$ cat config.mk
export PLATFORM = ihp-sg13g2
export DESIGN_NAME = menu_cursor_flat
export DESIGN_NICKNAME = d
export VERILOG_FILES = /design/src/rtl/menu_cursor_if.sv /design/src/rtl/menu_cursor.sv /design/src/flat_wrapper.sv
export SDC_FILE = /design/constraint.sdc
export NUM_CORES = 1
export LEC_CHECK = 0
export ABC_AREA = 1
export BUFFER_PORTS_ARGS = -buffer_cell sg13g2_buf_2
export CAP_MARGIN = 25
export CORE_MARGIN = 25
export CORE_UTILIZATION = 31
export DETAILED_ROUTE_END_ITERATION = 10
export MAX_ROUTING_LAYER = Metal4
export PLACE_DENSITY_LB_ADDON = 0.08
export SYNTH_ARGS = -nofsm -noshare
export SYNTH_HDL_FRONTEND = slang
export SYNTH_SLANG_ARGS = --single-unit
$ cat constraint.sdc
create_clock -name clk -period 1.19 [get_ports clk]
set_input_delay 0.238 -clock clk [delete_from_list [all_inputs] [get_ports clk]]
set_output_delay 0.238 -clock clk [all_outputs]
set_load 0.05 [all_outputs]
$ cat src/rtl/menu_cursor_if.sv
// Button inputs and cursor/command outputs of the battle-menu cursor.
// The master side drives the buttons; the slave side (menu_cursor) produces the cursor bus.
interface menu_cursor_if;
  logic       btn_left;
  logic       btn_right;
  logic       btn_up;
  logic       btn_down;
  logic       btn_select;
  logic [9:0] x;
  logic [8:0] y;
  logic       enter;
  logic [2:0] slot;
  logic       busy;

  modport master (
    output btn_left, btn_right, btn_up, btn_down, btn_select,
    input  x, y, enter, slot, busy
  );

  modport slave (
    input  btn_left, btn_right, btn_up, btn_down, btn_select,
    output x, y, enter, slot, busy
  );
endinterface

$ cat src/rtl/menu_cursor.sv
// Battle-menu cursor: synchronized button edges move a saturating 6-slot cursor, select emits one enter then locks out.
// Optional MENU_CURSOR_AUTOREPEAT_EN adds hold-to-repeat for a single held direction.
module menu_cursor #(
  parameter int LOCK_CYCLES   = 16
`ifdef MENU_CURSOR_AUTOREPEAT_EN
  , parameter int HOLD_CYCLES   = 5000000
  , parameter int REPEAT_CYCLES = 2500000
`endif
) (
  input  logic          clk,
  input  logic          reset,
  menu_cursor_if.slave  bus
);
  localparam int LW = (LOCK_CYCLES > 1) ? $clog2(LOCK_CYCLES) : 1;

  typedef enum logic [1:0] {IDLE, CONFIRM, LOCKOUT} state_t;

  // Button bit order: 0 right, 1 left, 2 down, 3 up, 4 select
  logic [4:0]    w_btn;
  logic [4:0]    r_sync1, r_sync2, r_prev;
  logic [4:0]    w_evt;
  logic [3:0]    w_dir;
  logic [3:0]    w_rpt;
  logic [2:0]    w_nslot;
  state_t        r_state;
  logic [LW-1:0] r_cnt;
  logic [2:0]    r_slot;
  logic [9:0]    r_x;
  logic [8:0]    r_y;
  logic          r_enter;

  assign w_btn = {bus.btn_select, bus.btn_up, bus.btn_down, bus.btn_left, bus.btn_right};
  assign w_evt = r_sync2 & ~r_prev;
  assign w_dir = w_evt[3:0] | w_rpt;

  function automatic logic [9:0] map_x(input logic [2:0] s);
    case (s)
      3'd0: map_x = 10'd88;
      3'd1: map_x = 10'd128;
      3'd3: map_x = 10'd48;
      3'd4: map_x = 10'd88;
      3'd5: map_x = 10'd128;
      default: map_x = 10'd8;
    endcase
  endfunction

  function automatic logic [8:0] map_y(input logic [2:0] s);
    map_y = (s == 3'd0 || s == 3'd1) ? 9'd22 : 9'd62;
  endfunction

  // Saturating moves; priority up > down > left > right
  always_comb begin
    w_nslot = r_slot;
    if (w_dir[3]) begin
      if (r_slot == 3'd4) w_nslot = 3'd0;
      else if (r_slot == 3'd5) w_nslot = 3'd1;
    end else if (w_dir[2]) begin
      if (r_slot == 3'd0) w_nslot = 3'd4;
      else if (r_slot == 3'd1) w_nslot = 3'd5;
    end else if (w_dir[1]) begin
      if (r_slot == 3'd1 || r_slot == 3'd3 || r_slot == 3'd4 || r_slot == 3'd5)
        w_nslot = r_slot - 3'd1;
    end else if (w_dir[0]) begin
      if (r_slot == 3'd0 || r_slot == 3'd2 || r_slot == 3'd3 || r_slot == 3'd4)
        w_nslot = r_slot + 3'd1;
    end
  end

  always_ff @(posedge clk) begin
    if (reset) begin
      r_sync1 <= '0;
      r_sync2 <= '0;
      r_prev  <= '0;
      r_state <= IDLE;
      r_cnt   <= '0;
      r_slot  <= 3'd2;
      r_x     <= 10'd8;
      r_y     <= 9'd62;
      r_enter <= 1'b0;
    end else begin
      r_sync1 <= w_btn;
      r_sync2 <= r_sync1;
      r_prev  <= r_sync2;
      case (r_state)
        IDLE: begin
          r_enter <= 1'b0;
          if (w_evt[4]) begin
            r_state <= CONFIRM;
            r_enter <= 1'b1;
          end else if (|w_dir) begin
            r_slot <= w_nslot;
            r_x    <= map_x(w_nslot);
            r_y    <= map_y(w_nslot);
          end
        end
        CONFIRM: begin
          r_enter <= 1'b0;
          r_cnt   <= LW'(LOCK_CYCLES - 1);
          r_state <= LOCKOUT;
        end
        LOCKOUT: begin
          r_enter <= 1'b0;
          if (r_cnt == '0) r_state <= IDLE;
          else             r_cnt   <= r_cnt - 1'b1;
        end
        default: begin
          r_enter <= 1'b0;
          r_state <= IDLE;
        end
      endcase
    end
  end

`ifdef MENU_CURSOR_AUTOREPEAT_EN
  logic [31:0] r_hold;
  logic        r_rep;
  logic        w_run;
  logic [31:0] w_lim;

  // Counter runs only while exactly one direction is held steady in IDLE
  assign w_run = (r_state == IDLE) && $onehot(r_sync2[3:0]) && !r_sync2[4] && (r_sync2 == r_prev);
  assign w_lim = r_rep ? 32'(REPEAT_CYCLES - 1) : 32'(HOLD_CYCLES - 1);
  assign w_rpt = (w_run && r_hold == w_lim) ? r_sync2[3:0] : 4'b0;

  always_ff @(posedge clk) begin
    if (reset || !w_run) begin
      r_hold <= '0;
      r_rep  <= 1'b0;
    end else if (|w_rpt) begin
      r_hold <= '0;
      r_rep  <= 1'b1;
    end else begin
      r_hold <= r_hold + 32'd1;
    end
  end
`else
  assign w_rpt = 4'b0;
`endif

  assign bus.x     = r_x;
  assign bus.y     = r_y;
  assign bus.slot  = r_slot;
  assign bus.enter = r_enter;
  assign bus.busy  = (r_state != IDLE);
endmodule

$ cat src/flat_wrapper.sv
// flat-port wrapper written by rule: the top's interface ports become plain ports
module menu_cursor_flat 
#(
  parameter int LOCK_CYCLES   = 16

)
  (clk, reset, bus_btn_left, bus_btn_right, bus_btn_up, bus_btn_down, bus_btn_select, bus_x, bus_y, bus_enter, bus_slot, bus_busy);
  menu_cursor_if bus_i ();
  input  logic clk;
  input  logic reset;
  input wire logic [$bits(bus_i.btn_left)-1:0] bus_btn_left;
  input wire logic [$bits(bus_i.btn_right)-1:0] bus_btn_right;
  input wire logic [$bits(bus_i.btn_up)-1:0] bus_btn_up;
  input wire logic [$bits(bus_i.btn_down)-1:0] bus_btn_down;
  input wire logic [$bits(bus_i.btn_select)-1:0] bus_btn_select;
  output wire logic [$bits(bus_i.x)-1:0] bus_x;
  output wire logic [$bits(bus_i.y)-1:0] bus_y;
  output wire logic [$bits(bus_i.enter)-1:0] bus_enter;
  output wire logic [$bits(bus_i.slot)-1:0] bus_slot;
  output wire logic [$bits(bus_i.busy)-1:0] bus_busy;
  assign bus_i.btn_left = bus_btn_left;
  assign bus_i.btn_right = bus_btn_right;
  assign bus_i.btn_up = bus_btn_up;
  assign bus_i.btn_down = bus_btn_down;
  assign bus_i.btn_select = bus_btn_select;
  assign bus_x = bus_i.x;
  assign bus_y = bus_i.y;
  assign bus_enter = bus_i.enter;
  assign bus_slot = bus_i.slot;
  assign bus_busy = bus_i.busy;
  menu_cursor #(.LOCK_CYCLES(LOCK_CYCLES)) u_core (.clk(clk), .reset(reset), .bus(bus_i));
endmodule
=== After elaboration in Yosys (flattened, before gate mapping) ===
Cells that the tools add are included.

* Bits in registers: 44

* Equality and inequality tests: 14
* Mux-type cells: 18
* Reduce and logical (&&, ||, !) cells: 20
* $add $sub $neg: 3
* Bitwise operators: 4

{| class="wikitable"
|+ Operator list
! operator !! number
|-
| two-way mux 3 bit || 10
|-
| one-hot mux 8 bit (3 select lines) || 1
|-
| == test 3 bit, second input constant || 4
|-
| == test 3 x 2 -> 1 bit, second input constant || 3
|-
| one-hot mux 4 bit (2 select lines) || 1
|-
| logical OR 1 bit || 7
|-
| == test 3 x 1 -> 1 bit, second input constant || 2
|-
| logical NOT 3 bit || 2
|-
| two-way mux 6 bit || 1
|-
| one-hot mux 2 bit (3 select lines) || 1
|-
| OR reduction 2 bit || 3
|-
| bitwise AND 5 bit || 1
|-
| inverter 5 bit || 1
|-
| logical NOT 4 bit || 1
|-
| two-way mux 2 bit || 2
|-
| two-way mux 4 bit || 1
|-
| inequality test 2 x 1 -> 1 bit, second input constant || 2
|-
| AND reduction 2 bit || 2
|-
| nonzero test 2 bit || 2
|-
| OR reduction 4 bit || 1
|-
| subtractor 4 x 1 -> 4 bit, second input constant || 1
|-
| adder 3 x 1 -> 3 bit, second input constant || 1
|-
| AND reduction 3 bit || 1
|-
| subtractor 3 x 1 -> 3 bit, second input constant || 1
|-
| 6 further kinds || 7
|}

=== Logic depth before layout (Yosys ltp) ===
Gate-level depths: netlist of the first run.

* Depth after elaboration: 12
* Depth in mapped cells: 10
* Mapped depth without buffers: 10

=== Worst setup path before layout of the first run ===
OpenSTA, ideal clock, no wires.

* Path type: flip-flop to flip-flop
* From: register u_core.r_slot[1], in the netlist u_core.bus.slot[1]
* To: register u_core.r_x[4], in the netlist u_core.bus.x[4]
* Required time: 1.064 ns
* Buffers on the path: 0
* Path slack: 0.089 ns
* Stages on the path, launching flop included: 9
* Clock period less this slack: 1.101 ns
* Data arrival time: 0.976 ns
* Cell sequence: dfrbpq_1 -> nand2_1 -> inv_1 -> a21oi_1 -> nand2_1 -> nand2_1 -> nor2b_2 -> nor2b_1 -> a21oi_2

* Longest elaborated chain between the ends: 12

{| class="wikitable"
|+ RTL lines
! what !! RTL line !! RTL
|-
| from (decl) || menu_cursor.sv:27 || <nowiki>logic [2:0] r_slot;</nowiki>
|-
| from (signal assigned) || menu_cursor.sv:91 || <nowiki>r_slot <= w_nslot;</nowiki>
|-
| branches (longest 8 deep; another with adder 3 x 1 -> 3 bit) || n/a ||
|-
| two-way mux 3 bit * || menu_cursor.sv:54 || <nowiki>if (w_dir[3]) begin</nowiki>
|-
| == test 3 bit (tied with other cells) || menu_cursor.sv:37 || <nowiki>case (s)</nowiki>
|-
| OR reduction 2 bit (no source line) || n/a ||
|-
| one-hot mux 8 bit (3 select lines) * || menu_cursor.sv:37 ||
|-
| to (signal assigned) || menu_cursor.sv:92 || <nowiki>r_x <= map_x(w_nslot);</nowiki>
|-
| to (decl) || menu_cursor.sv:28 || <nowiki>logic [9:0] r_x;</nowiki>
|}

Mark *: on every way between the ends.
A chain may end at the register's enable or synchronous reset.

=== Worst setup path after layout of the first run ===
* From: register u_core.r_state[0]
* To: register u_core.r_x[4], in the netlist u_core.bus.x[4]

* Longest elaborated chain between the ends: 2

{| class="wikitable"
|+ RTL lines
! what !! RTL line !! RTL
|-
| from (decl) || menu_cursor.sv:25 || <nowiki>state_t r_state;</nowiki>
|-
| from (signal assigned) || menu_cursor.sv:74 || <nowiki>r_state <= IDLE;</nowiki>
|-
| from (signal assigned) || menu_cursor.sv:88 || <nowiki>r_state <= CONFIRM;</nowiki>
|-
| from (signal assigned) || menu_cursor.sv:99 || <nowiki>r_state <= LOCKOUT;</nowiki>
|-
| logical NOT 2 bit || menu_cursor.sv:84 || <nowiki>case (r_state)</nowiki>
|-
| AND reduction 3 bit (no source line) || n/a ||
|}

No other way between the ends.

==> results of run 1 <==
state kept, by name, summed over array words and instances (netlist names):
name              count
u_core.bus.enter      1
u_core.bus.slot       3
u_core.bus.x          5
u_core.bus.y          1
u_core.r_cnt          4
u_core.r_prev         5
u_core.r_state        2
u_core.r_sync1        5
u_core.r_sync2        5
stage by stage:
stage	std cells	cell area (um^2)	total power, W	worst slack (ns)
2_1_floorplan	215	2960	0.00170	0.0886
3_3_place_gp	224	3060	0.00176	0.143
3_5_place_dp	224	3060	0.00176	0.158
4_1_cts	234	3200	0.00230	0.134
5_1_grt	234	3210	0.00238	0.0499
6_report	234	3210	0.00227	0.157
where the power goes:
group | switching (W) | internal, W | total [W]
Combinational | 0.000189 | 0.0000763 | 0.000266
Sequential | 0.0000191 | 0.00146 | 0.00148
Clock | 0.000250 | 0.000278 | 0.000529
area by class of cell:
type | instances | area (um^2)
Clock inverter | 1 | 5.44
Tie cell | 43 | 312
Sequential cell | 31 | 1520
Fill cell | 543 | 5150
Timing Repair Buffer | 25 | 216
Inverter | 18 | 109
Multi-Input combinational cell | 107 | 916
Clock buffer | 9 | 131
worst max path at each step:
| stage | cells past startpoint | endpoint | slack, ns | start |
|---|---|---|---|---|
| detailed placement | 7 | u_core.bus.x[7] | 0.16 | u_core.r_state[0] |
| CTS | 7 | u_core.bus.x[4] | 0.13 | u_core.r_state[0] |
| finish | 7 | u_core.bus.x[4] | 0.16 | u_core.r_state[0] |
| floorplan | 8 | u_core.bus.x[4] | 0.09 | u_core.bus.slot[1] |
| global placement | 7 | u_core.bus.x[7] | 0.14 | u_core.r_state[0] |
| global route | 7 | u_core.bus.x[7] | 0.05 | u_core.r_state[0] |
cell usage after synthesis:
cell type  count  area, um^2
nand2_1       34         247
dfrbpq_1      31        1520
nor2_1        21         152
buf_1         16         116
inv_1         16        87.1
a21oi_1       12         109
nor2b_1       12         109
nand3_1        6        54.4
o21ai_1        6        54.4
a21oi_2        3        43.5
nand2b_1       3        27.2
inv_4          2        21.8
nand2_2        2        21.8
nor2b_2        2        25.4
nor4_1         2        21.8
a22oi_1        1        10.8
and2_1         1        9.07
nand2b_2       1        14.5
or2_1          1        9.07
tiehi          1        7.26
tielo          1        7.26
worst reg2reg max path, stage delays in order (launching register included):
cell	delay, ns
dfrbpq_1	0.19
nand2b_2	0.14
a21oi_2	0.07
nor2b_2	0.18
nand3_1	0.15
nor2b_2	0.08
nor2b_1	0.05
a21oi_2	0.05
placed cells by master (no fill, tap or decap):
cell type and instances:
inv_4 2, inv_1 17, nor2b_1 12, a22oi_1 1
or2_1 1, nand2_1 33, buf_2 19, tielo 9
dfrbpq_1 31, nand3_1 6, a21oi_1 12, nor4_1 2
nand2b_1 3, o21ai_1 6, nand2_2 3, nand2b_2 1
tiehi 34, nor2_1 20, nor2b_2 2, and2_1 1
buf_1 6, nor2_2 1, a21oi_2 3, buf_4 9
routing by layer:
layer | GRT usage | routed length [um]
Metal5 | - | 0
Metal2 | 0.0810 | 2330
Metal3 | 0.0508 | 1980
Metal4 | 0 | 36
kinds of logic after synthesis:
logic type,Yosys count,synth area share
DFF,31,0.569
AOI/OAI and AO/OA,22,0.0816
other,2,0.00544
and+or+nand+nor,85,0.259
buffers and inverters,34,0.0844
timing repair:
item | in CTS | in global routing
hold buffers | 0 | 0
gates resized for setup | 0 | 2
setup endpoints to repair | 0 | 1
==> impl_metrics.json, run 1 <==
{
  "status": "finished, final reports clean",
  "finalSetupViolations": 0,
  "start_util": 0.319,
  "cap_violations": 0,
  "die-width_um": 143,
  "drc": 0,
  "path_buf_inv": 0,
  "r2r_cells": 7,
  "start_kind": "flip-flop",
  "drt_iter0_markers": 42,
  "hold_viol_final": 0,
  "setup_tns_ns": 0,
  "antenna_found_initial": 0,
  "hold_depth": 2,
  "gp_congestion": 0.658,
  "grt_pass1_wl_um": 6800,
  "dpl.hpwl_um": 3390,
  "root_buffer": "buf_4",
  "via_count": 1086,
  "clk_pin_slew_worst_paths_ns": 0.04,
  "r2r_slack_ns": 0.16,
  "min_from": "bus_btn_down",
  "final_util": 0.384,
  "dieHeight_um": 143,
  "tightest_slew_ns": 0.174,
  "worstReg2RegEnd": "u_core.bus.x[4]",
  "cp.required_ns": 1.29,
  "syn-instance-count": 174,
  "nNetsFinal": 242,
  "worstPathArrival_ns": 1.14,
  "synthesis.area_um2": 2670,
  "p_per_area_nw_per_um2": 709,
  "top_level_ports": 31,
  "grt_max_degree": 9,
  "cellLeakagePower_nw": 331,
  "hold_slack_ns": 0.163,
  "critPathSlowestCell": "dfrbpq_1",
  "holdPathEnd": "u_core.r_sync1[2]",
  "clock.fmax_ghz": 0.968,
  "htree_levels": 3,
  "antenna_left": 0,
  "drv_fanout": 0,
  "cts_sinks": 31,
  "ir_drop_mv": 4.57,
  "yosys_warnings": 1,
  "die_area_um2": 20400,
  "period_needed_ns": 1.03,
  "crit-reg2reg-launch": "u_core.r_state[0]",
  "clk_latency_ns": 0.23,
  "taps": 0,
  "syn_area_per_cell_um2": 15.3,
  "dr.pass1.iters": 4,
  "cts_tree": "built",
  "synthDistinctLibCells": 21,
  "clockBufferDepth": 2,
  "rows": 24,
  "grt_overflow_total": 0,
  "critPathCaptureType": "flip-flop",
  "syn_to_final_growth_pct": 20.3,
  "diodes": 0,
  "cts_buffers": 9,
  "postCtsSetupRepairBufs": 0,
  "cp_cell_sequence": "nand2b_2 > a21oi_2 > nor2b_2 > nand3_1 > nor2b_2 > nor2b_1 > a21oi_2",
  "wire_per_inst_um": 18.5,
  "path_class": "reg2reg",
  "skew_ns": 0.00530,
  "grt_pass1_vias": 1115,
  "slew_headroom": 0.931,
  "track_usage": 0.0446,
  "critical_path.max_fanout": 5,
  "cpPeakStageDelay_ns": 0.19,
  "core-area_um2": 8360,
  "synth_seq_cells": 31,
  "port_buffers": 18,
  "ys_seq_area_frac": 0.569,
  "via_per_inst": 4.64,
  "hold_class": "in2reg",
  "slew_viol_final": 0,
  "drive_gt1_frac": 0.171,
  "rsz0062_at_grt": "no",
  "finalWirelength_um": 4340,
  "timing.final.crit_share": 0.868,
  "crit_family": "simple AND/OR/NAND/NOR gates"
}
Power figures use the tool's default switching activity.
==> inputs of run 2 (changes only) <==
--- a/config.mk
+++ b/config.mk
@@ -8,8 +8,8 @@
 export ABC_AREA = 1
 export BUFFER_PORTS_ARGS = -buffer_cell sg13g2_buf_2
 export CAP_MARGIN = 25
-export CORE_MARGIN = 25
 export CORE_UTILIZATION = 31
+export CTS_BUF_LIST = sg13g2_buf_4 sg13g2_buf_8
 export DETAILED_ROUTE_END_ITERATION = 10
 export MAX_ROUTING_LAYER = Metal4
 export PLACE_DENSITY_LB_ADDON = 0.08
==> run 2 against run 1 <==
Effect of this change: combinational power decreased by 2%; global-route usage increased by 0.82 points; routed wire length decreased by 9.8%; clock power decreased by 2%; total power decreased by 0.73%; clock skew about the same; register-to-register slack about the same; maximum frequency increased by 0.43%; design area decreased by 0.23%; first-iteration DRC count increased by 9.5%; die area decreased by 20%.
==> impl_metrics.json, run 2 (synthesis results as in run 1) <==
{
  "period_needed_ns": 1.03,
  "hold_viol_final": 0,
  "via_per_inst": 4.61,
  "ir_drop_mv": 4.19,
  "wire_per_inst_um": 16.7,
  "top_level_ports": 31,
  "comb_power_share": 0.116,
  "postCtsSetupRepairBufs": 0,
  "rsz0062_at_grt": "no",
  "crit-reg2reg-launch": "u_core.r_state[0]",
  "drv_fanout": 0,
  "grt_overflow_total": 0,
  "cts_resized": 0,
  "holdPathEnd": "u_core.r_sync1[3]",
  "ctsHoldBuffers": 0,
  "swShare": 0.196,
  "hold_depth": 2,
  "slew_headroom": 0.936,
  "finalWirelength_um": 3920,
  "diodes": 0,
  "p_sw_w": 0.000443,
  "drt_iter0_markers": 46,
  "root_buffer": "buf_4",
  "cts_tree": "built",
  "drc": 0,
  "worstPathArrival_ns": 1.13,
  "finalSetupViolations": 0,
  "start_util": 0.319,
  "gp_congestion": 0.575,
  "taps": 0,
  "r2r_cells": 7,
  "clockBufferDepth": 2,
  "cp.required_ns": 1.29,
  "grt_pass1_vias": 1168,
  "clock.fmax_ghz": 0.972,
  "p_int_w": 0.00181,
  "dpl.hpwl_um": 3090,
  "setup_tns_ns": 0,
  "p_per_area_nw_per_um2": 705,
  "clk_pin_slew_worst_paths_ns": 0.04,
  "via_count": 1079,
  "post_dp_cell_area_um2": 3060,
  "die_area_um2": 16300,
  "min_from": "bus_btn_up",
  "cap_violations": 0,
  "skew_ns": 0.00544,
  "start_kind": "flip-flop",
  "cts_sinks": 31,
  "htree_levels": 3,
  "final_area_um2": 3200,
  "antenna_found_initial": 0,
  "timing.final.crit_share": 0.865,
  "status": "finished, final reports clean",
  "hold_class": "in2reg",
  "core-area_um2": 8360,
  "drive_gt1_frac": 0.162,
  "tightest_slew_ns": 0.161,
  "cts_buffers": 9,
  "dr.pass1.iters": 4,
  "port_buffers": 18,
  "dieHeight_um": 128,
  "path_class": "reg2reg",
  "grt_pass1_wl_um": 6440,
  "seqPwrFrac": 0.655,
  "cellLeakagePower_nw": 330,
  "worstReg2RegEnd": "u_core.bus.x[7]",
  "critPathCaptureType": "flip-flop",
  "critical_path.max_fanout": 5,
  "die-width_um": 128,
  "nNetsFinal": 242,
  "antenna_left": 0,
  "p_clk_frac": 0.229,
  "track_usage": 0.0528,
  "slew_viol_final": 0,
  "r2r_slack_ns": 0.16,
  "syn_to_final_growth_pct": 20.0,
  "grt_max_degree": 9,
  "layout_common_cells": "nand2_1 (34), tiehi (34), dfrbpq_1 (31), nor2_1 (21), buf_2 (19)",
  "rows": 24,
  "clk_latency_ns": 0.22
}
## run 2: through the flow
step                 util  total power [W]  hold slack (ns)  setup WS [ns]  cells
global route        0.383          0.00237            0.135         0.0495    234
CTS                 0.383          0.00229            0.151          0.137    234
floorplan               -          0.00170            0.246         0.0886    215
detailed placement  0.367          0.00175            0.249          0.151    224
finish              0.383          0.00226            0.166          0.161    234
global placement    0.367          0.00175            0.248          0.158    224
## run 2: power by group through the flow
stage | combinational, W | clock [W] | sequential [W]
3_5_place_dp | 0.000262 | 0 | 0.00149
5_1_grt | 0.000289 | 0.000599 | 0.00148
3_3_place_gp | 0.000262 | 0 | 0.00149
4_1_cts | 0.000262 | 0.000545 | 0.00148
6_report | 0.000262 | 0.000517 | 0.00148
2_1_floorplan | 0.000169 | 0 | 0.00153
## run 2: per-layer routing
metal / wire (um) / part of all wire / GRT usage
Metal4: 19 / 0.0049 / 0
Metal5: 0 / 0 / -
Metal3: 1900 / 0.49 / 0.0660
Metal2: 2000 / 0.51 / 0.0880
## run 2: how the worst max path moves through the flow
stage | start | endpoint | slack, ns | cells past startpoint
5_1_grt | u_core.r_state[0] | u_core.bus.x[7] | 0.05 | 7
3_3_place_gp | u_core.r_state[0] | u_core.bus.x[7] | 0.16 | 7
3_5_place_dp | u_core.r_state[0] | u_core.bus.x[7] | 0.15 | 7
2_1_floorplan | u_core.bus.slot[1] | u_core.bus.x[4] | 0.09 | 8
4_1_cts | u_core.r_state[0] | u_core.bus.x[7] | 0.14 | 7
6_report | u_core.r_state[0] | u_core.bus.x[7] | 0.16 | 7
## run 2: final cells by class
class	instances	area, um^2
Clock buffer	9	131
Clock inverter	1	5.44
Fill cell	555	5160
Inverter	18	109
Multi-Input combinational cell	107	909
Sequential cell	31	1520
Tie cell	43	312
Timing Repair Buffer	25	216
## run 2: worst max-delay path, stage by stage, from the launching register on
cell and delay (ns):
dfrbpq_1 0.19, nand2b_2 0.13, a21oi_2 0.07, nor2b_2 0.18, nand3_1 0.15, nor2_1 0.10
a21oi_1 0.05, nor2_1 0.05
